### src/rtl/lcd_pkg.sv
// Shared definitions for the 4-bit character-LCD bus: control bit positions,
// HD44780 command opcodes/masks, bus modes and nibble phases.
package lcd_pkg;

  localparam int unsigned SHADOW_DEPTH = 32;
  localparam int unsigned ADDR_W       = 5;
  localparam int unsigned NIB_W        = 4;
  localparam int unsigned BYTE_W       = 8;
  localparam int unsigned CTRL_W       = 3;

  localparam int unsigned CTRL_RS = 2;
  localparam int unsigned CTRL_RW = 1;
  localparam int unsigned CTRL_E  = 0;

  // A command matches when (byte & mask) == opcode
  localparam logic [BYTE_W-1:0] CMD_SET_DDRAM      = 8'h80;
  localparam logic [BYTE_W-1:0] CMD_SET_DDRAM_MASK = 8'h80;
  localparam logic [BYTE_W-1:0] CMD_FUNC_SET       = 8'h20;
  localparam logic [BYTE_W-1:0] CMD_FUNC_SET_MASK  = 8'hE0;
  localparam logic [BYTE_W-1:0] CMD_DISP_CTRL      = 8'h08;
  localparam logic [BYTE_W-1:0] CMD_DISP_CTRL_MASK = 8'hF8;
  localparam logic [BYTE_W-1:0] CMD_ENTRY_MODE     = 8'h04;
  localparam logic [BYTE_W-1:0] CMD_ENTRY_MASK     = 8'hFC;
  localparam logic [BYTE_W-1:0] CMD_HOME           = 8'h02;
  localparam logic [BYTE_W-1:0] CMD_HOME_MASK      = 8'hFE;
  localparam logic [BYTE_W-1:0] CMD_CLEAR          = 8'h01;
  localparam logic [BYTE_W-1:0] CMD_CLEAR_MASK     = 8'hFF;

  localparam logic [NIB_W-1:0] NIB_FUNC_4BIT = 4'h2;

  typedef enum logic {M8 = 1'b0, M4 = 1'b1} mode_e;
  typedef enum logic {PH_HI = 1'b0, PH_LO = 1'b1} phase_e;

  function automatic logic cmd_match(input logic [BYTE_W-1:0] b,
                                     input logic [BYTE_W-1:0] mask,
                                     input logic [BYTE_W-1:0] op);
    return (b & mask) == op;
  endfunction

endpackage

### src/rtl/lcd_bus_sync.sv
// Synchronizes the LCD nibble bus into clk_in and strobes on E falling edges,
// presenting RS/RW/nibble aligned with the strobe.
module lcd_bus_sync
  import lcd_pkg::*;
#(
  parameter int unsigned SYNC_STAGES = 2
) (
  input  logic              clk_in,
  input  logic              nClear,
  input  logic [NIB_W-1:0]  i_nib,
  input  logic [CTRL_W-1:0] i_ctrl,
  output logic              o_stb_c,
  output logic              o_rs,
  output logic              o_rw,
  output logic [NIB_W-1:0]  o_nib
);

  localparam int unsigned BUS_W = NIB_W + CTRL_W;

  logic [BUS_W-1:0] r_sync [SYNC_STAGES];
  logic             r_e_d;
  logic [BUS_W-1:0] w_last;

  assign w_last = r_sync[SYNC_STAGES-1];

  always_ff @(posedge clk_in) begin
    if (!nClear) begin
      for (int i = 0; i < SYNC_STAGES; i++) r_sync[i] <= '0;
      r_e_d <= 1'b0;
    end else begin
      r_sync[0] <= {i_ctrl, i_nib};
      for (int i = 1; i < SYNC_STAGES; i++) r_sync[i] <= r_sync[i-1];
      r_e_d <= w_last[NIB_W+CTRL_E];
    end
  end

  assign o_stb_c = r_e_d & ~w_last[NIB_W+CTRL_E];
  assign o_rs    = w_last[NIB_W+CTRL_RS];
  assign o_rw    = w_last[NIB_W+CTRL_RW];
  assign o_nib   = w_last[NIB_W-1:0];

endmodule

### src/rtl/lcd_bus_monitor.sv
// Receiving end of the 4-bit LCD bus: assembles nibbles into bytes, decodes
// the HD44780 command subset and keeps a 32-character display shadow.
module lcd_bus_monitor
  import lcd_pkg::*;
#(
  parameter int unsigned       SYNC_STAGES = 2,
  parameter logic [BYTE_W-1:0] CLEAR_CHAR  = 8'h20
) (
  input  logic              clk_in,
  input  logic              nClear,
  input  logic [NIB_W-1:0]  lcd_data,
  input  logic [CTRL_W-1:0] lcd_ctrl,
  input  logic [ADDR_W-1:0] rd_addr,
  output logic [BYTE_W-1:0] rd_char,
  output logic              byte_valid,
  output logic [BYTE_W-1:0] byte_out,
  output logic              byte_rs,
  output logic [ADDR_W-1:0] cursor,
  output logic              disp_on,
  output logic              busy,
  output logic              err
);

  logic              w_stb_c;
  logic              w_rs;
  logic              w_rw;
  logic [NIB_W-1:0]  w_nib;
  logic              w_take;

  lcd_bus_sync #(.SYNC_STAGES(SYNC_STAGES)) u_sync (
    .clk_in  (clk_in),
    .nClear  (nClear),
    .i_nib   (lcd_data),
    .i_ctrl  (lcd_ctrl),
    .o_stb_c (w_stb_c),
    .o_rs    (w_rs),
    .o_rw    (w_rw),
    .o_nib   (w_nib)
  );

  assign w_take = w_stb_c & ~w_rw;

  mode_e             r_mode,     w_mode_nxt;
  phase_e            r_phase,    w_phase_nxt;
  logic [NIB_W-1:0]  r_hi,       w_hi_nxt;
  logic              r_bv,       w_bv_nxt;
  logic [BYTE_W-1:0] r_byte,     w_byte_nxt;
  logic              r_rs,       w_rs_nxt;
  logic [ADDR_W-1:0] r_cursor,   w_cursor_nxt;
  logic              r_id,       w_id_nxt;
  logic              r_disp_on,  w_disp_on_nxt;
  logic              r_busy,     w_busy_nxt;
  logic [ADDR_W-1:0] r_clr_cnt,  w_clr_cnt_nxt;
  logic              r_err,      w_err_nxt;
  logic [BYTE_W-1:0] r_rd_char;

  logic              w_wr_en;
  logic [ADDR_W-1:0] w_wr_addr;
  logic [BYTE_W-1:0] w_wr_data;

  logic [BYTE_W-1:0] r_shadow [SHADOW_DEPTH];

  // Next-state: clear sequencing, byte execution, then nibble assembly
  always_comb begin
    w_mode_nxt    = r_mode;
    w_phase_nxt   = r_phase;
    w_hi_nxt      = r_hi;
    w_bv_nxt      = 1'b0;
    w_byte_nxt    = r_byte;
    w_rs_nxt      = r_rs;
    w_cursor_nxt  = r_cursor;
    w_id_nxt      = r_id;
    w_disp_on_nxt = r_disp_on;
    w_busy_nxt    = r_busy;
    w_clr_cnt_nxt = r_clr_cnt;
    w_err_nxt     = r_err;
    w_wr_en       = 1'b0;
    w_wr_addr     = r_cursor;
    w_wr_data     = r_byte;

    if (r_busy) begin
      w_wr_en       = 1'b1;
      w_wr_addr     = r_clr_cnt;
      w_wr_data     = CLEAR_CHAR;
      w_clr_cnt_nxt = r_clr_cnt + ADDR_W'(1);
      if (r_clr_cnt == ADDR_W'(SHADOW_DEPTH - 1)) w_busy_nxt = 1'b0;
    end

    // The decoded byte executes on the edge that ends its byte_valid cycle
    if (r_bv) begin
      if (r_busy) begin
        w_err_nxt = 1'b1;
      end else if (r_rs) begin
        w_wr_en      = 1'b1;
        w_wr_addr    = r_cursor;
        w_wr_data    = r_byte;
        w_cursor_nxt = r_id ? r_cursor + ADDR_W'(1) : r_cursor - ADDR_W'(1);
      end else if (cmd_match(r_byte, CMD_SET_DDRAM_MASK, CMD_SET_DDRAM)) begin
        w_cursor_nxt = {r_byte[6], r_byte[3:0]};
      end else if (cmd_match(r_byte, CMD_FUNC_SET_MASK, CMD_FUNC_SET)) begin
        if (r_byte[4]) begin
          w_mode_nxt  = M8;
          w_phase_nxt = PH_HI;
        end
      end else if (cmd_match(r_byte, CMD_DISP_CTRL_MASK, CMD_DISP_CTRL)) begin
        w_disp_on_nxt = r_byte[2];
      end else if (cmd_match(r_byte, CMD_ENTRY_MASK, CMD_ENTRY_MODE)) begin
        w_id_nxt = r_byte[1];
      end else if (cmd_match(r_byte, CMD_HOME_MASK, CMD_HOME)) begin
        w_cursor_nxt = '0;
      end else if (cmd_match(r_byte, CMD_CLEAR_MASK, CMD_CLEAR)) begin
        w_cursor_nxt  = '0;
        w_id_nxt      = 1'b1;
        w_busy_nxt    = 1'b1;
        w_clr_cnt_nxt = '0;
      end
    end

    if (w_take) begin
      if (r_mode == M8) begin
        if (w_nib == NIB_FUNC_4BIT && !w_rs) begin
          w_mode_nxt  = M4;
          w_phase_nxt = PH_HI;
        end
      end else if (r_phase == PH_HI) begin
        w_hi_nxt    = w_nib;
        w_phase_nxt = PH_LO;
      end else begin
        w_byte_nxt  = {r_hi, w_nib};
        w_rs_nxt    = w_rs;
        w_bv_nxt    = 1'b1;
        w_phase_nxt = PH_HI;
      end
    end
  end

  // Reset arms a full clear from address 0
  always_ff @(posedge clk_in) begin
    if (!nClear) begin
      r_mode    <= M8;
      r_phase   <= PH_HI;
      r_hi      <= '0;
      r_bv      <= 1'b0;
      r_byte    <= '0;
      r_rs      <= 1'b0;
      r_cursor  <= '0;
      r_id      <= 1'b1;
      r_disp_on <= 1'b0;
      r_busy    <= 1'b1;
      r_clr_cnt <= '0;
      r_err     <= 1'b0;
      r_rd_char <= '0;
    end else begin
      r_mode    <= w_mode_nxt;
      r_phase   <= w_phase_nxt;
      r_hi      <= w_hi_nxt;
      r_bv      <= w_bv_nxt;
      r_byte    <= w_byte_nxt;
      r_rs      <= w_rs_nxt;
      r_cursor  <= w_cursor_nxt;
      r_id      <= w_id_nxt;
      r_disp_on <= w_disp_on_nxt;
      r_busy    <= w_busy_nxt;
      r_clr_cnt <= w_clr_cnt_nxt;
      r_err     <= w_err_nxt;
      r_rd_char <= r_shadow[rd_addr];
    end
  end

  always_ff @(posedge clk_in) begin
    if (nClear && w_wr_en) r_shadow[w_wr_addr] <= w_wr_data;
  end

  assign rd_char    = r_rd_char;
  assign byte_valid = r_bv;
  assign byte_out   = r_byte;
  assign byte_rs    = r_rs;
  assign cursor     = r_cursor;
  assign disp_on    = r_disp_on;
  assign busy       = r_busy;
  assign err        = r_err;

endmodule
### config.mk
export PLATFORM = ihp-sg13g2
export DESIGN_NAME = lcd_bus_monitor
export DESIGN_NICKNAME = d
export VERILOG_FILES = /design/src/rtl/lcd_pkg.sv /design/src/rtl/lcd_bus_sync.sv /design/src/rtl/lcd_bus_monitor.sv
export SDC_FILE = /design/constraint.sdc
export NUM_CORES = 1
export LEC_CHECK = 0
export ABC_CLOCK_PERIOD_IN_PS = 1200
export BUFFER_PORTS_ARGS = -buffer_cell sg13g2_buf_4
export CAP_MARGIN = 25
export CORE_MARGIN = 22
export CORE_UTILIZATION = 45
export DETAILED_ROUTE_END_ITERATION = 8
export PLACE_DENSITY = 0.77
export SLEW_MARGIN = 40
export SYNTH_ARGS = -nofsm -noshare
export SYNTH_HDL_FRONTEND = slang
export SYNTH_SLANG_ARGS = --single-unit
export TNS_END_PERCENT = 50
### constraint.sdc
create_clock -name clk_in -period 1.2 [get_ports clk_in]
set_input_delay 0.12 -clock clk_in [delete_from_list [all_inputs] [get_ports clk_in]]
set_output_delay 0.12 -clock clk_in [all_outputs]
set_load 0.05 [all_outputs]
### ihp-sg13g2_excerpts/config.mk
# From ihp-sg13g2/config.mk (excerpt)
# The design's config.mk overrides what is set with ?=.
export DONT_USE_CELLS += \
sg13g2_lgcp_1 \
sg13g2_sighold \
sg13g2_slgcp_1 \
sg13g2_dfrbp_2
export CORE_MARGIN ?= 17.5
export PLACE_DENSITY ?= 0.65
export MIN_ROUTING_LAYER    ?= Metal2
export MAX_ROUTING_LAYER    ?= Metal5
### ihp-sg13g2_excerpts/tech.lef
# From ihp-sg13g2/lef/sg13g2_tech.lef (excerpt)
LAYER Metal1
  TYPE ROUTING ;
  DIRECTION HORIZONTAL ;
  PITCH 0.42 ;
  WIDTH 0.16 ;
END Metal1
LAYER Metal2
  TYPE ROUTING ;
  DIRECTION VERTICAL ;
  PITCH 0.48 ;
  WIDTH 0.20 ;
END Metal2
LAYER Metal3
  TYPE ROUTING ;
  DIRECTION HORIZONTAL ;
  PITCH 0.42 ;
  WIDTH 0.20 ;
END Metal3
LAYER Metal4
  TYPE ROUTING ;
  DIRECTION VERTICAL ;
  PITCH 0.48 ;
  WIDTH 0.20 ;
END Metal4
LAYER Metal5
  TYPE ROUTING ;
  DIRECTION HORIZONTAL ;
  PITCH 0.42 ;
  WIDTH 0.20 ;
END Metal5
# From ihp-sg13g2/lef/sg13g2_stdcell.lef (excerpt)
SITE CoreSite
  CLASS CORE ;
  SIZE 0.48 BY 3.78 ;
END CoreSite
### ihp-sg13g2_excerpts/setRC.tcl
# From ihp-sg13g2/setRC.tcl (excerpt)
# Resistance in kohm and capacitance in pF, per um of wire. Final timing uses extracted values instead.
set_layer_rc -layer Metal2 -resistance 2.53519E-03 -capacitance 1.69121E-04
set_layer_rc -layer Metal3 -resistance 1.54329E-03 -capacitance 1.82832E-04
set_layer_rc -layer Metal4 -resistance 6.31424E-04 -capacitance 1.66454E-04
set_layer_rc -layer Metal5 -resistance 6.84051E-04 -capacitance 8.57431E-05
set_wire_rc -signal -resistance 2.07259E-03 -capacitance 1.73072E-04
set_wire_rc -clock -resistance 2.48603E-03 -capacitance 1.44812E-04
### ihp-sg13g2_excerpts/cells.lib
/* An excerpt, not the whole library; the values are those that the flow read. It holds, for a
   selection of cell families, the type with the most instances after synthesis of the first run. It
   also covers part of the worst setup path after synthesis of the first run. Delay tables are given
   for some arcs of that path, cut to the rows and columns near its slews and loads. Of an arc's
   conditions, only those that set its delay on the path are kept. Everything else is left out. */
/* ihp-sg13g2/lib/sg13g2_stdcell_typ_1p20V_25C.lib */
library (sg13g2_stdcell_typ_1p20V_25C) {
  delay_model : table_lookup;
  capacitive_load_unit (1,pf);
  leakage_power_unit : "1pW";
  time_unit : "1ns";
  voltage_unit : "1V";
  nom_temperature : 25;
  nom_voltage : 1.2;
  operating_conditions (sg13g2_stdcell_typ_1p20V_25C) {
    process : 1;
    temperature : 25;
    voltage : 1.2;
  }
  lu_table_template (TIMING_DELAY_7x7ds1) {
    variable_1 : input_net_transition;
    variable_2 : total_output_net_capacitance;
  }
  cell (sg13g2_buf_1) {
    area : 7.2576;
    cell_leakage_power : 110.317;
    pin (X) {
      direction : "output";
      function : "A";
      max_capacitance : 0.3;
    }
    pin (A) {
      direction : "input";
      capacitance : 0.00226339;
    }
  }
  cell (sg13g2_buf_4) {
    area : 14.5152;
    pin (X) {
      direction : "output";
      function : "A";
      max_capacitance : 1.2;
      timing () {
        related_pin : "A";
        timing_sense : positive_unate;
        timing_type : combinational;
        cell_rise (TIMING_DELAY_7x7ds1) {
          index_1 ("0.0186, 0.0966, 0.174");
          index_2 ("0.001, 0.0936");
          values ( \
            "0.0708627, 0.146472", \
            "0.112562, 0.189354", \
            "0.142069, 0.221334" \
          );
        }
        cell_fall (TIMING_DELAY_7x7ds1) {
          index_1 ("0.0186, 0.0966");
          index_2 ("0.001, 0.0936");
          values ( \
            "0.0624446, 0.126646", \
            "0.0998451, 0.165055" \
          );
        }
      }
    }
    pin (A) {
      direction : "input";
      capacitance : 0.00370215;
    }
  }
  cell (sg13g2_dfrbpq_1) {
    area : 48.9888;
    cell_leakage_power : 510.516;
    pin (Q) {
      direction : "output";
      function : "IQ";
      max_capacitance : 0.3;
      timing () {
        related_pin : "CLK";
        timing_sense : non_unate;
        timing_type : rising_edge;
        cell_fall (TIMING_DELAY_7x7ds1) {
          index_1 ("0.0186, 0.0966, 0.174");
          index_2 ("0.0648, 0.108, 0.18");
          values ( \
            "0.300859, 0.396453, 0.555453", \
            "0.338701, 0.434144, 0.593605", \
            "0.363899, 0.459339, 0.618299" \
          );
        }
      }
    }
    pin (CLK) {
      direction : "input";
      capacitance : 0.00276968;
    }
    pin (D) {
      direction : "input";
      capacitance : 0.00141962;
    }
    pin (RESET_B) {
      direction : "input";
      capacitance : 0.00508666;
    }
    ff (IQ,IQN) {
      clear : "RESET_B'";
      clocked_on : "CLK";
      next_state : "D";
    }
  }
  cell (sg13g2_mux2_1) {
    area : 18.144;
    cell_leakage_power : 246.339;
    pin (X) {
      direction : "output";
      function : "(!S*A0)+(S*A1)";
      max_capacitance : 0.3;
      timing () {
        related_pin : "S";
        timing_sense : negative_unate;
        timing_type : combinational;
        when : "(A0 * !A1)";
        cell_rise (TIMING_DELAY_7x7ds1) {
          index_1 ("0.0186, 0.0966");
          index_2 ("0.001, 0.0234, 0.039");
          values ( \
            "0.115562, 0.184804, 0.228487", \
            "0.148863, 0.218209, 0.261906" \
          );
        }
      }
    }
    pin (A0) {
      direction : "input";
      capacitance : 0.00278055;
    }
    pin (A1) {
      direction : "input";
      capacitance : 0.00288461;
    }
    pin (S) {
      direction : "input";
      capacitance : 0.00505031;
    }
  }
  cell (sg13g2_nand2_1) {
    area : 7.2576;
    cell_leakage_power : 81.2456;
    pin (Y) {
      direction : "output";
      function : "!(A*B)";
      max_capacitance : 0.3;
    }
    pin (A) {
      direction : "input";
      capacitance : 0.00288593;
    }
    pin (B) {
      direction : "input";
      capacitance : 0.00297812;
    }
  }
  cell (sg13g2_nand2b_1) {
    area : 9.072;
    pin (Y) {
      direction : "output";
      function : "!(!A_N*B)";
      max_capacitance : 0.3;
      timing () {
        related_pin : "A_N";
        timing_sense : positive_unate;
        timing_type : combinational;
        cell_fall (TIMING_DELAY_7x7ds1) {
          index_1 ("0.0966, 0.174, 0.3294");
          index_2 ("0.001, 0.0234");
          values ( \
            "0.0948581, 0.191487", \
            "0.11484, 0.211766", \
            "0.142651, 0.240671" \
          );
        }
      }
    }
    pin (A_N) {
      direction : "input";
      capacitance : 0.00224218;
    }
    pin (B) {
      direction : "input";
      capacitance : 0.00302537;
    }
  }
  cell (sg13g2_nand2b_2) {
    area : 14.5152;
    pin (Y) {
      direction : "output";
      function : "!(!A_N*B)";
      max_capacitance : 0.6;
      timing () {
        related_pin : "A_N";
        timing_sense : positive_unate;
        timing_type : combinational;
        cell_fall (TIMING_DELAY_7x7ds1) {
          index_1 ("0.0186, 0.0966, 0.174");
          index_2 ("0.001, 0.0468");
          values ( \
            "0.0842136, 0.188233", \
            "0.122387, 0.226631", \
            "0.148539, 0.254066" \
          );
        }
      }
    }
    pin (A_N) {
      direction : "input";
      capacitance : 0.00219968;
    }
    pin (B) {
      direction : "input";
      capacitance : 0.00561566;
    }
  }
  cell (sg13g2_o21ai_1) {
    area : 9.072;
    pin (Y) {
      direction : "output";
      function : "!((A1+A2)*B1)";
      max_capacitance : 0.3;
      timing () {
        related_pin : "A1";
        timing_sense : negative_unate;
        timing_type : combinational;
        cell_rise (TIMING_DELAY_7x7ds1) {
          index_1 ("0.0186, 0.0966, 0.174");
          index_2 ("0.001, 0.0234");
          values ( \
            "0.0668415, 0.223627", \
            "0.0953483, 0.256032", \
            "0.113884, 0.283765" \
          );
        }
      }
    }
    pin (A1) {
      direction : "input";
      capacitance : 0.00337155;
    }
    pin (A2) {
      direction : "input";
      capacitance : 0.0033406;
    }
    pin (B1) {
      direction : "input";
      capacitance : 0.00320963;
    }
  }
}
== Word-level counts from Yosys, hierarchy flattened ==
Memory sizes are Yosys's and may differ from the RTL's. A register that Yosys moved wholly into a read port is not among the register bits.
Cells that the tools add are included.
Word-level totals
  memory bits (writable): 270
  word-level logic and storage cells: 124
  bits in registers: 31
  memories kept: 2
Cells by class
  reduce and logical (&&, ||, !) cells: 13
  bitwise operators: 12
  multiplexer cells: 70
  equality and inequality tests: 11
  add/subtract/negate cells: 3
Memory list
  r_shadow: words 32, bits a word 8, read ports 1, clocked after memory_dff 1, write ports 1, RTL line lcd_bus_monitor.sv:61  | logic [BYTE_W-1:0] r_shadow [SHADOW_DEPTH];
  u_sync.r_sync: words 2, bits a word 7, read ports 2, clocked after memory_dff 0, write ports 2, RTL line lcd_bus_sync.sv:20  | logic [BUS_W-1:0] r_sync [SYNC_STAGES];
Operators with widths (count)
  two-way mux 5 bit: 22
  two-way mux 1 bit: 42
  two-way mux 8 bit: 4
  two-way mux 7 bit: 2
  AND reduction 6 bit: 2
  adder 5 x 1 -> 5 bit, second input constant: 2
  != test 3 bit, second input constant: 3
  AND reduction 3 bit: 3
  equality test 8 x 1 -> 1 bit, second input constant: 1
  inverter 1 bit: 8
  AND reduction 8 bit: 1
  equality test 7 x 1 -> 1 bit, second input constant: 1
  equality test 6 x 1 -> 1 bit, second input constant: 1
  equality test 5 x 1 -> 1 bit, second input constant: 1
  equality test 5 bit, second input constant: 1
  subtractor 5 x 1 -> 5 bit, second input constant: 1
  equality test 4 x 2 -> 1 bit, second input constant: 1
  nonzero test 4 bit: 1
  equality test 3 x 1 -> 1 bit, second input constant: 1
  bitwise AND 1 bit: 2
  logical AND 1 bit: 2
  logical NOT 1 bit: 2
  != test 2 bit, second input constant: 1
  bitwise OR 1 bit: 2
  other kinds (2): 2

== Logic depth before layout (Yosys ltp) ==
Gate-level depths: netlist of the first run.
  depth after elaboration: 12
  mapped depth: 8

== Modules after synthesis ==
From an unflattened synthesis of the first run, not the netlist that was laid out.
Unflattened totals
  cells, all modules: 1057
  area, all modules: 26391.9 um2
By module, submodules not included
  lcd_bus_monitor: area each 25452.1 um2, instances 1, cells each 1020
  lcd_bus_sync: area each 939.9 um2, instances 1, cells each 37

== Least setup slack after synthesis of the first run ==
No wires, ideal clock.
  path type: register to register
  from: reg r_busy (netlist: busy)
  to: mem r_shadow[15][2]
  clock period less this slack: 1356 ps
  path slack: -156 ps
  data arrival time: 1238 ps
  required time: 1082 ps
  cell stages (with the launch flop): 9
  buffers on the path: 3
  cell sequence: dfrbpq_1 > buf_16 > nand2b_2 > o21ai_1 > buf_4 > nand3b_1 > nand2b_1 > buf_4 > mux2_1
Between the ends
  longest elaborated chain between the ends: 7
  elaborated cells between the ends (all ways): 15
  classes of those cells: mux (14); reduce/logical (1)
Ends and longest elaborated chain
  start: declaration: RTL line lcd_bus_monitor.sv:52  | logic r_busy, w_busy_nxt;
  start signal: assignment: RTL line lcd_bus_monitor.sv:163  | r_busy <= w_busy_nxt;
  two-way mux 1 bit: RTL line lcd_bus_monitor.sv:81  | if (r_busy) begin
  two-way mux 1 bit: RTL line lcd_bus_monitor.sv:93  | end else if (r_rs) begin
  two-way mux 1 bit: RTL line lcd_bus_monitor.sv:91  | if (r_busy) begin
  two-way mux 1 bit: RTL line lcd_bus_monitor.sv:90  | if (r_bv) begin
  logical AND 1 bit: RTL line lcd_bus_monitor.sv:171  | if (nClear && w_wr_en) r_shadow[w_wr_addr] <= w_wr_data;
  two-way mux 1 bit: RTL line lcd_bus_monitor.sv:171
  two-way mux 1 bit (not written as such): RTL line lcd_bus_monitor.sv:171
  end: declaration: RTL line lcd_bus_monitor.sv:61
Parallel ways exist; a longest one is shown, timed or not.

== Final worst setup path of the first run ==
  from: reg r_clr_cnt[3]
  to: mem r_shadow[24][4]
Between the ends
  longest elaborated chain between the ends: 4
Ends and longest elaborated chain
  start: declaration: RTL line lcd_bus_monitor.sv:53  | logic [ADDR_W-1:0] r_clr_cnt, w_clr_cnt_nxt;
  start signal: assignment: RTL line lcd_bus_monitor.sv:164  | r_clr_cnt <= w_clr_cnt_nxt;
  two-way mux 5 bit *: RTL line lcd_bus_monitor.sv:81
  two-way mux 5 bit: RTL line lcd_bus_monitor.sv:93
  two-way mux 5 bit: RTL line lcd_bus_monitor.sv:91
  two-way mux 5 bit *: RTL line lcd_bus_monitor.sv:90
Mark *: on every way between the ends. The rest lies on a longest branch, timed or not.

== Use of the excerpt's cells after synthesis of the first run ==
Instances and area
  dfrbpq_1: count 309, total area 15137.5 um2
  mux2_1: count 288, total area 5225.5 um2
  buf_1: count 53, total area 384.7 um2
  nand2_1: count 36, total area 261.3 um2
  nand2b_1: count 29, total area 263.1 um2
  o21ai_1: count 27, total area 244.9 um2
  buf_4: count 19, total area 275.8 um2
  nand2b_2: count 1, total area 14.5 um2
  other types (26): count 300, total area 4767.9 um2
  total: count 1062, total area 26575.1 um2

== Cell delays on the worst setup path before layout of the first run ==
No wires, ideal clock.
Launch
  path type: register to register
  launch clock arrival: 0.0000 ns
Arcs
  dfrbpq_1: timing arc CLK to Q, transitions rise to fall, input transition 0.0000 ns, output load 0.0668 pF, arc delay 0.2962 ns, output arrival 0.2962 ns
  buf_16: timing arc A to X, transitions fall to fall, input transition 0.2079 ns, output load 0.0258 pF, arc delay 0.1372 ns, output arrival 0.4334 ns
  nand2b_2: timing arc A_N to Y, transitions fall to fall, input transition 0.0289 ns, output load 0.0145 pF, arc delay 0.1198 ns, output arrival 0.5532 ns
  o21ai_1: timing arc A1 to Y, transitions fall to rise, input transition 0.0952 ns, output load 0.0039 pF, arc delay 0.1154 ns, output arrival 0.6686 ns
  buf_4: timing arc A to X, transitions rise to rise, input transition 0.0835 ns, output load 0.0187 pF, arc delay 0.1202 ns, output arrival 0.7887 ns
  nand3b_1: timing arc C to Y, transitions rise to fall, input transition 0.0384 ns, output load 0.0088 pF, arc delay 0.1147 ns, output arrival 0.9035 ns
  nand2b_1: timing arc A_N to Y, transitions fall to fall, input transition 0.1000 ns, output load 0.0036 pF, arc delay 0.1067 ns, output arrival 1.0102 ns
  buf_4: timing arc A to X, transitions fall to fall, input transition 0.0399 ns, output load 0.0400 pF, arc delay 0.0998 ns, output arrival 1.1100 ns
  mux2_1: timing arc S to X, transitions fall to rise, input transition 0.0453 ns, output load 0.0014 pF, arc delay 0.1282 ns, output arrival 1.2382 ns
End of the path
  data arrival time: 1.2382 ns
  required time: 1.0822 ns
  path slack: -0.1560 ns

==> results.md, run 1 <==
* Die width at approximately 290 µm
* Logic pwr share at 4.1%
* Post-Syn Area at between 20,000 and 30,000 µm²
* Final #Nets at approximately 1.6k
* # placed instances at approximately 1.5k
* Violated checks: setup timing
* Clock transition at path regs at ~30 ps
* Sequential share of power at between 60 and 70%
* Setup ws final at -69.9 ps
* Worst Skew at around 10 ps
* Seq/Total Area, Yosys at 57.0%
* Relative slew margins at approximately nine tenths
* CP Depth at 8
* Clk root buf: buf_8
* Maxcap violations at 0
* Static Leak at approximately 1800 nW
* Synth area leader: dfrbpq_1
* Worst-Skew Late Latency at a little over 300 ps
* Max stage delay on crit path at approximately 220 ps
* Drt pass-1 iters at 4
* Mapped Cells at approximately 1.1k
* Net Sw Frac at between 10% and 20%
* CTS tree: done
* Int Pwr at 20.1 mW
* Worst Reg-to-Reg Cells at 8
* Hold Crit Depth at 3
* Remaining DRCs at 0
* Crit-path leading delay family: simple AND/OR/NAND/NOR gates
* Port Buffers at 39
* Synth top cells by count: dfrbpq_1 (309), mux2_1 (288), mux4_1 (66), buf_1 (53), buf_2 (40)
* Status: complete, but fails checks
* Yosys warnings at 1
* Vias at approximately 9k
* Worst vdd ir at about 11,000 µV
* Clk pwr share at ~36%
* Main area contributors after synthesis: dfrbpq_1 (57%), mux2_1 (20%), mux4_1 (9.5%)
* Yosys cell types at 34
* Via density per instance at a little under 6
* Cell Rows at 64
* Routed wire length at between 40,000 and 50,000 µm
* Initial antenna violation count at 0
* Clk buf depth at 3
* Gpl congestion at 0.492
* Die footprint at between 80,000 and 90,000 µm²
* CP required at between 1000 and 1500 ps
* Critical R2R Launch: r_clr_cnt[3]$_SDFF_PN0_
* Crit path max-delay cell type: dfrbpq_1
* Grt total ovfl at 0
* Fin cells at approximately 1.6k
* DIE HEIGHT at between 200 and 300 µm
* Final period utilization at 106%
* Crit. End Element: flop
* Worst Hold Path EP: busy$_SDFF_PN1_
* Pins Over Slew Limit at 0
* Post-DRT Antenna Nets at 0
* Starting DRT DRC Count at 480
* Hold Crit Class: in -> reg
* WL per Instance at between 30 and 40 µm
* Synthesized area per cell at 25.0 µm²
* Most frequent cell after synthesis: dfrbpq_1
* Largest net degree at the start of global routing at 9
* IO Pins at 40
* DPL Wire Length at 35,700 µm
* CP Buf/Inv Count at 3
* Max-fanout violation count at 0
* CP arrival at around 1500 ps
* Tap cells at 0
* Crit path cell chain: and2_1 > buf_1 > a22oi_1 > nor3_2 > buf_2 > nand2_2 > buf_8 > mux2_1
* First-pass GRT wire length at 73,600 µm
* Synthesis-stage register bit count at 309
* Pre-CTS setup slack at -128 ps
* Reg-to-reg endpoint: r_shadow[24][4]$_DFFE_PP_
* Switching power at 3.42 mW
* P&R area growth vs syn at 26.1%
* HP Start: nClear
* Placed cell area at 30,900 µm²
* Design area at 33,500 µm²
* Clock net sink count at ~310
* CP Class: reg -> reg
* Startpoint class of the critical path: flop
* GRT Overall Usage at around 7.8%
* Pwr Density at 701 nW/µm²
* Cts bufs inserted at between 40 and 50
* Worst-Margin Slew at approximately 280 ps
* R2R Setup Slk at -70 ps
* Share of cells above drive strength 1 at between 10% and 20%
* Antenna cells at 0
* Vias in the first global route at approximately 10k
* Initial core utilization at a little under half
* Fmax achieved at around 0.8 GHz
* CTS H-tree lvls at 3
* Min cycle time layout at about 1300 ps
* RSZ-0062 raised after global routing: true
* Final hold vios at 0
* Count of final setup violators at between 150 and 200
* Worst-path maximum fanout at 6
* Post-synth top flop: dfrbpq_1
* Top-area cell type share of the netlist area at a little under three fifths
* Core Box Area at roughly 60,000 µm²
layout make-up:
| class | count | area (µm²) |
|---|---|---|
| inverters | 12 | 67.1 |
| repair buffers | 258 | 3650 |
| fillers | 2835 | 25200 |
| tie cells | 309 | 2240 |
| clock buffers | 50 | 2050 |
| multi-input cells | 626 | 10400 |
| flip-flops and latches | 309 | 15100 |
cells in the final DEF (no fill, tap or decap), types with 26 or more instances in the layout:
cell and instances:
tiehi 309, dfrbpq_1 307, mux2_1 288, buf_1 90, buf_8 70, mux4_1 66
buf_4 61, buf_16 46, buf_2 34, and2_1 31, o21ai_1 27, a21oi_1 27
nand2b_1 26
cell families after synthesis:
logic type / after synthesis / share of synthesized area [%]
AO/OA/AOI/OAI: 70 / 2.57
buffers and inverters: 126 / 4.36
multiplexers: 354 / 29.1
other: 1 / 0.0273
XOR/XNOR: 4 / 0.218
AND/OR/NAND/NOR: 198 / 6.75
flip-flops: 309 / 57.0
metal layers:
layer   global-route usage, %  vias to the layer above  wire (µm)
Metal2                   19.1                     4151      26000
Metal4                  0.207                        6       1180
Metal5                      0                        -        112
Metal3                   12.6                      159      21200
Metal1                      -                     4840          -
through the flow:
step	TNS (ps)	hold slack [ps]	power (mW)	utilization, %
after floorplan	-13270	211	14.9	-
after global placement	-8070	250	15.2	52.5
after detailed placement	-13880	251	15.2	52.5
after CTS	-2110	143	23.5	56.7
after global routing	-18680	156	24.0	57.0
final	-3710	168	23.5	57.0
tightest hold or removal path: stages:
cell and delay (ps):
buf_4 80, buf_1 150, o21ai_1 60
state kept, by name (all words and copies together) (netlist names):
name	cells
u_sync.r_sync	14
r_shadow	256
r_id	1
r_phase	1
byte_rs	1
r_clr_cnt	5
disp_on	1
r_hi	4
cursor	5
byte_valid	1
u_sync.r_e_d	1
r_mode	1
busy	1
byte_out	8
rd_char	8
err	1
worst max path at each step:
stage | end | startpoint | slack, ps
floorplan | r_shadow[15][2]$_DFFE_PP_ | busy$_SDFF_PN1_ | -60
global placement | rd_char[5]$_SDFF_PN0_ | rd_addr[2] | -110
detailed placement | r_shadow[27][6]$_DFFE_PP_ | busy$_SDFF_PN1_ | -130
CTS | r_shadow[23][5]$_DFFE_PP_ | busy$_SDFF_PN1_ | -50
global route | r_shadow[24][4]$_DFFE_PP_ | busy$_SDFF_PN1_ | -130
finish | r_shadow[24][4]$_DFFE_PP_ | r_clr_cnt[3]$_SDFF_PN0_ | -70
timing repair:
item	in CTS	in global routing
pin swaps	6	11
setup endpoints to repair	229	261
resized for setup	35	17
setup buffers	9	7
hold buffers	7	0
hold endpoints to repair	7	0
cloned	0	0
power by group through the flow:
stage,Combinational [mW],Clock (mW),Sequential (mW)
finish,0.965,8.38,14.1
global route,1.03,8.80,14.2
CTS,0.937,8.44,14.1
detailed placement,0.908,0,14.3
global placement,0.900,0,14.3
floorplan,0.643,0,14.3
(Power assumes the default switching activity.)
==> run 2: changes to the inputs <==
--- a/config.mk
+++ b/config.mk
@@ -5,13 +5,15 @@
 export SDC_FILE = /design/constraint.sdc
 export NUM_CORES = 1
 export LEC_CHECK = 0
+export ABC_AREA = 1
 export ABC_CLOCK_PERIOD_IN_PS = 1200
 export BUFFER_PORTS_ARGS = -buffer_cell sg13g2_buf_4
 export CAP_MARGIN = 25
 export CORE_MARGIN = 22
 export CORE_UTILIZATION = 45
+export CTS_CLUSTER_SIZE = 4
 export DETAILED_ROUTE_END_ITERATION = 8
-export PLACE_DENSITY = 0.77
+export PLACE_DENSITY = 0.76
 export SLEW_MARGIN = 40
 export SYNTH_ARGS = -nofsm -noshare
 export SYNTH_HDL_FRONTEND = slang
==> results.md, run 2 <==
* Status: complete, but fails checks
* Violated checks: fanout limit, setup timing
* Pwr Density at 823 nW/µm² (+17%)
* WL per Instance at 24.6 µm (-21%)
* Remaining DRCs at 0 (unchanged)
* Starting DRT DRC Count at 959 (+100%)
* Cell Rows at 65 (+1.6%)
* Vias in the first global route at 13.5k (+36%)
* Worst-path maximum fanout at 8 (+2)
* Mapped Cells at 1,806 (+70%)
* Max-fanout violation count at 1 (+1)
* Routed wire length at 60,500 µm (+25%)
* Die footprint at 86,400 µm² (+4.9%)
* Biggest regs: r_shadow x256, u_sync.r_sync x14
* Post-Syn Area at 28,100 µm² (+5.8%)
* Synthesis-stage register bit count at 309 (unchanged)
* Count of final setup violators at 218 (+34%)
* Top-area cell type share of the netlist area at 53.8% (-3.1 points)
* Final hold vios at 0 (unchanged)
* Antenna cells at 0 (unchanged)
* First-pass GRT wire length at 92,100 µm (+25%)
* DIE HEIGHT at 294 µm (+2.4%)
* Post-DRT Antenna Nets at 0 (unchanged)
* Drt pass-1 iters at 5 (+1)
* Static Leak at 1790 nW (-2.9%)
* Final #Nets at 2,458 (+56%)
* Startpoint class of the critical path: flop
* Final period utilization at 110% (+4.2 points)
* Worst-Margin Slew at 302 ps (+23.9 ps)
* Hold Crit Class: in -> reg
* Worst-Skew Late Latency at 390 ps (+80 ps)
* Worst Skew at 7.55 ps (-2.60 ps)
* Setup ws final at -120 ps (-50.4 ps)
* DPL Wire Length at 42,500 µm (+19%)
* Min cycle time layout at 1320 ps (+50.4 ps)
* Most frequent cell after synthesis: nand2_1
* Clk buf depth at 3 (unchanged)
* Synth area leader: dfrbpq_1
* CTS H-tree lvls at 4 (+1)
* Vias at 14.0k (+53%)
* Yosys warnings at 1 (unchanged)
* Fillers at 2,872 (+1.3%)
* Initial antenna violation count at 0 (unchanged)
* Initial core utilization at 45.9% (+0.63 points)
* Clock net sink count at 309 (unchanged)
* Synthesized area per cell at 15.6 µm² (-38%)
* Pre-CTS setup slack at -108 ps (+20.7 ps)
* Reg with most FFs: r_shadow
* Crit. End Element: flop
* CTS tree: done
* Largest net degree at the start of global routing at 17 (+8)
* Maxcap violations at 0 (unchanged)
* RSZ-0062 raised after global routing: true
* Pins Over Slew Limit at 0 (unchanged)
* Worst vdd ir at 32,300 µV (+190%)
* CP Class: reg -> reg
* Final Hold Slack at 87.9 ps (-80.5 ps)
* Via density per instance at 5.69 (-2.8%)
* Tap cells at 0 (unchanged)
* Core Box Area at 61,300 µm² (+4.4%)
* P&R area growth vs syn at 35.2%
* IO Pins at 40 (unchanged)
* Most common cell after layout, fill and taps aside: nand2_1
* Synth top cells by count: nand2_1 (485), dfrbpq_1 (309), o21ai_1 (282), nand3_1 (154), inv_1 (102)
* Seq/Total Area, Yosys at 53.8% (-3.1 points)
* Cts bufs inserted at 95 (+98%)
* Clk root buf: buf_8
* Power, Total at 31.3 mW (+33%)
* CP arrival at 1590 ps (+140 ps)
* Post-synth top flop: dfrbpq_1
* Grt total ovfl at 0 (unchanged)
* CP required at 1470 ps (+90 ps)
* Max FFs per register at 256 (unchanged)
* Clock transition at path regs at 20 ps (about the same)
* Die width at 294 µm (+2.4%)
* Port Buffers at 39 (unchanged)
* Fmax achieved at 0.757 GHz (-3.8%)
* Yosys cell types at 32 (-5.9%)
* Most frequent cells in the layout: nand2_1 (473), tiehi (309), dfrbpq_1 (305)
* Share of cells above drive strength 1 at 16.4% (+0.96 points)
* Relative slew margins at 87.9% (-0.95 points)
* GRT Overall Usage at 9.08% (+1.3 points)
* Main area contributors after synthesis: dfrbpq_1 (54%), nand2_1 (13%), o21ai_1 (9.1%)
* Gpl congestion at 0.506 (+2.8%)
==> run 2: changes by cell type after synthesis, sizes merged, moves of 37 or more <==
cell	change
inv	+98
nand2	+489
nor2	+45
a21oi	+37
mux4	-66
nand2b	+49
mux2	-288
o21ai	+255
nand3	+139
==> run 2: power breakdown <==
group,switching [mW],internal [mW],total (mW)
combinational,0.696,0.469,1.16
clock,4.22,11.7,15.9
sequential,0.0458,14.1,14.2
total,4.96,26.3,31.3
==> run 2: final timing paths <==
check	startpoint	to	slack [ps]	cells after the start
setup / recovery	busy$_SDFF_PN1_	r_shadow[3][4]$_DFFE_PP_	-120	12
hold / removal	rd_addr[4]	rd_char[2]$_SDFF_PN0_	90	4
setup reg to reg	busy$_SDFF_PN1_	r_shadow[3][4]$_DFFE_PP_	-120	12
hold reg to reg	u_sync.r_sync[0][4]$_SDFF_PN0_	u_sync.r_sync[0][11]$_SDFF_PN0_	250	2
==> run 2: metrics by stage <==
step | setup TNS [ps] | cells | util [%] | area (µm²)
2_1_floorplan | -804 | 2114 | - | 30400
3_3_place_gp | -1670 | 2307 | 53.0 | 32500
3_5_place_dp | -8270 | 2307 | 53.0 | 32500
4_1_cts | -3690 | 2443 | 61.4 | 37600
5_1_grt | -25220 | 2456 | 62.0 | 38000
6_report | -9950 | 2456 | 62.0 | 38000
==> run 2: cells by family after synthesis <==
group                     Yosys count  share of synthesized area [%]
AOI/OAI and AO/OA                 351                           11.4
xor gates and xnor gates            1                         0.0516
buffers and inverters             238                           8.07
DFF                               309                           53.8
other                               1                         0.0258
and+or+nand+nor                   906                           26.6
==> run 2: metal layers <==
metal | up-vias | GRT usage [%] | routed length, µm
Metal3 | 514 | 13.9 | 24900
Metal4 | 11 | 0.513 | 3540
Metal1 | 7122 | - | -
Metal2 | 6332 | 23.0 | 31900
Metal5 | - | 0 | 55
==> run 2: final cells by class <==
class / instances / area (µm²) / area share (%)
Timing Repair Buffer: 361 / 4760 / 12.5
Sequential cell: 309 / 15100 / 39.8
Tie cell: 309 / 2240 / 5.90
Clock buffer: 107 / 4450 / 11.7
Clock inverter: 2 / 12.7 / 0.0334
Multi-Input combinational cell: 1258 / 10800 / 28.3
Inverter: 110 / 639 / 1.68
==> run 2: critical path, cell delays in order, from the launching register on <==
cell      delay [ps]
dfrbpq_2         210
buf_1             90
nand2_2           40
inv_1             40
a21oi_2          130
nand2_2          110
buf_1             90
nor2_2            70
buf_8             90
nand2_2           90
buf_2            120
nand2_1           70
o21ai_1           60
==> run 2: what timing repair did <==
action                                  in CTS  in global routing
endpoints found under the setup margin     233                267
setup buffers                               20                 13
pin swaps                                   24                 23
hold buffers                                 7                  0
hold endpoints to repair                     7                  0
gates resized for setup                     34                 39
==> run 3: changes to the inputs <==
--- a/config.mk
+++ b/config.mk
@@ -17,5 +17,6 @@
 export SLEW_MARGIN = 40
 export SYNTH_ARGS = -nofsm -noshare
 export SYNTH_HDL_FRONTEND = slang
+export SYNTH_HIERARCHICAL = 1
 export SYNTH_SLANG_ARGS = --single-unit
 export TNS_END_PERCENT = 50
==> constraint.sdc (replaced) <==
create_clock -name clk_in -period 1.2 [get_ports clk_in]
set_input_delay 0.12 -clock clk_in [delete_from_list [all_inputs] [get_ports clk_in]]
set_output_delay 0.12 -clock clk_in [all_outputs]
set_load 0.01 [all_outputs]
==> results.md, run 3 <==
* Cell Rows at 65 (unchanged)
* WL per Instance at 24.8 µm (+0.87%)
* Pre-CTS setup slack at -208 ps (-100 ps)
* Area of the multi-input gates at 10,800 µm² (+0.62%)
* Status: complete, but fails checks
* Biggest regs: r_shadow x256, u_sync/r_sync x14
* Initial antenna violation count at 0 (unchanged)
* Switching power at 4.89 mW (-1.3%)
* Largest net degree at the start of global routing at 17 (unchanged)
* Yosys cell types at 31 (-3.1%)
* Startpoint class of the critical path: flop
* Worst-Skew Late Latency at 390 ps (about the same)
* Clk buf depth at 3 (unchanged)
* Min cycle time layout at 1310 ps (-12.3 ps)
* Fmax achieved at 0.765 GHz (+0.94%)
* IO Pins at 40 (unchanged)
* Worst-Margin Slew at 232 ps (-70.3 ps)
* Crit path cell chain: buf_8 > o21ai_1 > buf_8 > inv_8 > buf_8 > nor2_2 > buf_8 > nand2_2 > buf_8 > o21ai_1
* Yosys warnings at 4 (+3)
* Most frequent cells in the layout: nand2_1 (456), tiehi (309), dfrbpq_1 (307)
* Setup TNS at -8720 ps (+1240 ps)
* Pwr Density at 822 nW/µm² (-0.12%)
* Reg area at 15,100 µm² (about the same)
* Synthesized area per cell at 15.4 µm² (-1.2%)
* Sequential share of power at 45.6% (+0.3 points)
* Seq/Total Area, Yosys at 54.1% (+0.29 points)
* CTS tree: done
* Antenna cells at 0 (unchanged)
* Final core utilization at 61.9% (-0.10 points)
* Final #Nets at 2,461 (+0.12%)
* Fillers at 2,942 (+2.4%)
* Final period utilization at 109% (-1.0 points)
* Post-DRT Antenna Nets at 0 (unchanged)
* Net Sw Frac at 15.7% (-0.14 points)
* Initial core utilization at 45.7% (-0.15 points)
* Clock net sink count at 309 (unchanged)
* RSZ-0062 raised after global routing: true
* Worst vdd ir at 22,900 µV (-29%)
* Synthesis-stage register bit count at 309 (unchanged)
* Metal2 wire length at 31,800 µm (-0.21%)
* DIE HEIGHT at 293 µm (-0.23%)
* Count of final setup violators at 170 (-22%)
* Die width at 293 µm (-0.23%)
* Clock transition at path regs at 20 ps (about the same)
* Crit. End Element: flop
* Worst-path maximum fanout at 8 (unchanged)
* Worst Skew at 6.60 ps (-0.952 ps)
* Post-Syn Area at 28,000 µm² (-0.53%)
* Static Leak at 1770 nW (-0.94%)
* Pins Over Slew Limit at 0 (unchanged)
* Grt total ovfl at 0 (unchanged)
* Post-synth top flop: dfrbpq_1
* P&R area growth vs syn at 35.4%
* Max stage delay on crit path at 210 ps (about the same)
* GRT Overall Usage at 9.17% (+0.086 points)
* Starting DRT DRC Count at 817 (-15%)
* Vias in the first global route at 13.8k (+1.8%)
* CTS H-tree lvls at 4 (unchanged)
* DPL Wire Length at 44,100 µm (+3.6%)
* Vias at 13.9k (-0.48%)
* Crit path max-delay cell type: dfrbpq_2
* WL Metal3 at 25,400 µm (+1.9%)
* Gpl congestion at 0.492 (-2.7%)
* Main area contributors after synthesis: dfrbpq_1 (54%), nand2_1 (13%), o21ai_1 (9.2%)
* Top-area cell type share of the netlist area at 54.1% (+0.29 points)
* Most frequent cell after synthesis: nand2_1
* Cell mode on critical path: buf_8
* Die footprint at 86,000 µm² (-0.45%)
* Clk root buf: buf_8
* CP Class: reg -> reg
* Logic pwr share at 3.6% (about the same)
* Remaining DRCs at 0 (unchanged)
* CP arrival at 1560 ps (-30 ps)
* Max FFs per register at 256 (unchanged)
* Synth top cells by count: nand2_1 (483), dfrbpq_1 (309), o21ai_1 (284), nand3_1 (168), inv_1 (96)
* Mapped Cells at 1,819 (+0.72%)
* Final hold vios at 0 (unchanged)
* Violated checks: fanout limit, setup timing
* Cts bufs inserted at 95 (unchanged)
* Crit-path leading delay family: buffers and inverters
* Most common cell after layout, fill and taps aside: nand2_1
* Routed wire length at 60,800 µm (+0.58%)
* Port Buffers at 39 (unchanged)
* Relative slew margins at 90.7% (+2.8 points)
* Via density per instance at 5.68 (-0.19%)
* Share of cells above drive strength 1 at 18.3% (+2.0 points)
* Hold Crit Class: in -> reg
* Tap cells at 0 (unchanged)
* Int Pwr at 26.2 mW (-0.31%)
* First-pass GRT wire length at 93,200 µm (+1.2%)
* Maxcap violations at 0 (unchanged)
* Reg with most FFs: r_shadow
* CP required at 1450 ps (-20 ps)
* CP Buf/Inv Count at 6 (+1)
* Synth area leader: dfrbpq_1
* Drt pass-1 iters at 5 (unchanged)
* Core Box Area at 61,200 µm² (-0.19%)
* Routed wl Metal4 at 3480 µm (-1.5%)
* Clk pwr share at 50.8% (-0.2 points)
* Max-fanout violation count at 1 (unchanged)
* Setup ws final at -108 ps (+12.3 ps)
-- run 3: changes by cell type after synthesis, sizes merged, moves of 2 or more --
cell	change
nand3b	-5
nand2	+6
nor2	+6
nand4	-6
nand3	+14
inv	+3
o21ai	+2
a21oi	-2
nor3	-7
buf	+4
and2	-2
-- run 3: path summary, 6_finish.rpt --
path | start | to | slack, ps | cells past startpoint
setup / recovery | busy$_SDFF_PN1_ | r_shadow[7][7]$_DFFE_PP_ | -110 | 10
hold / removal | rd_addr[3] | rd_char[2]$_SDFF_PN0_ | 40 | 4
hold reg to reg | u_sync/r_sync[0][2]$_SDFF_PN0_ | u_sync/r_sync[0][9]$_SDFF_PN0_ | 250 | 2
setup reg to reg | busy$_SDFF_PN1_ | r_shadow[7][7]$_DFFE_PP_ | -110 | 10
-- run 3: kinds of logic (layout without fill, tap and decap cells) --
logic type             after synthesis  after routing  synth area share (%)
flip-flops                         309            309                  54.1
buffers and inverters              245            568                  7.49
other                                2            309                0.0519
XOR/XNOR                             1              1                0.0519
AND/OR/NAND/NOR                    912            912                  26.8
AO/OA/AOI/OAI                      350            350                  11.5
-- run 3: final cells by class --
| type | instances | share of cell area (%) |
|---|---|---|
| timing repair buffer | 356 | 12.1 |
| multi-input combinational | 1263 | 28.6 |
| sequential | 309 | 40.0 |
| clock buffer | 97 | 11.6 |
| tie | 309 | 5.92 |
| inverter | 113 | 1.76 |
| clock inverter | 2 | 0.0335 |
-- run 3: power by group through the flow --
| stage | registers, mW | clock network [mW] | logic (mW) |
|---|---|---|---|
| floorplan | 14.3 | 0 | 0.642 |
| global placement | 14.3 | 0 | 1.01 |
| detailed placement | 14.3 | 0 | 1.03 |
| CTS | 14.2 | 15.9 | 1.08 |
| global route | 14.2 | 16.3 | 1.24 |
| finish | 14.2 | 15.8 | 1.13 |
-- run 3: layer usage --
layer   up-vias  GRT usage [%]  share of wire, %
Metal5        -              0             0.081
Metal1     7117              -                 -
Metal2     6299           23.3                52
Metal3      485           14.1                42
Metal4       11          0.388               5.7
-- run 3: metrics by stage --
step	power (mW)	area, µm²	instances	hold slack [ps]
detailed placement	15.3	32700	2321	245
floorplan	14.9	30200	2126	199
CTS	31.1	37600	2442	18.5
global placement	15.3	32600	2320	242
global route	31.8	37900	2449	29.3
finish	31.1	37900	2449	37.6
-- run 3: what timing repair did --
action | 4_1_cts | 5_1_grt
hold buffers | 8 | 0
setup buffers | 14 | 7
resized for setup | 32 | 48
hold endpoints to repair | 14 | 0
setup endpoints to repair | 241 | 266
pin swaps | 21 | 13
-- run 3: worst reg2reg max path, stage delays in order, from the launching register on --
cell	delay (ps)
dfrbpq_2	210
buf_8	90
o21ai_1	140
buf_8	130
inv_8	30
buf_8	70
nor2_2	70
buf_8	100
nand2_2	120
buf_8	120
o21ai_1	100
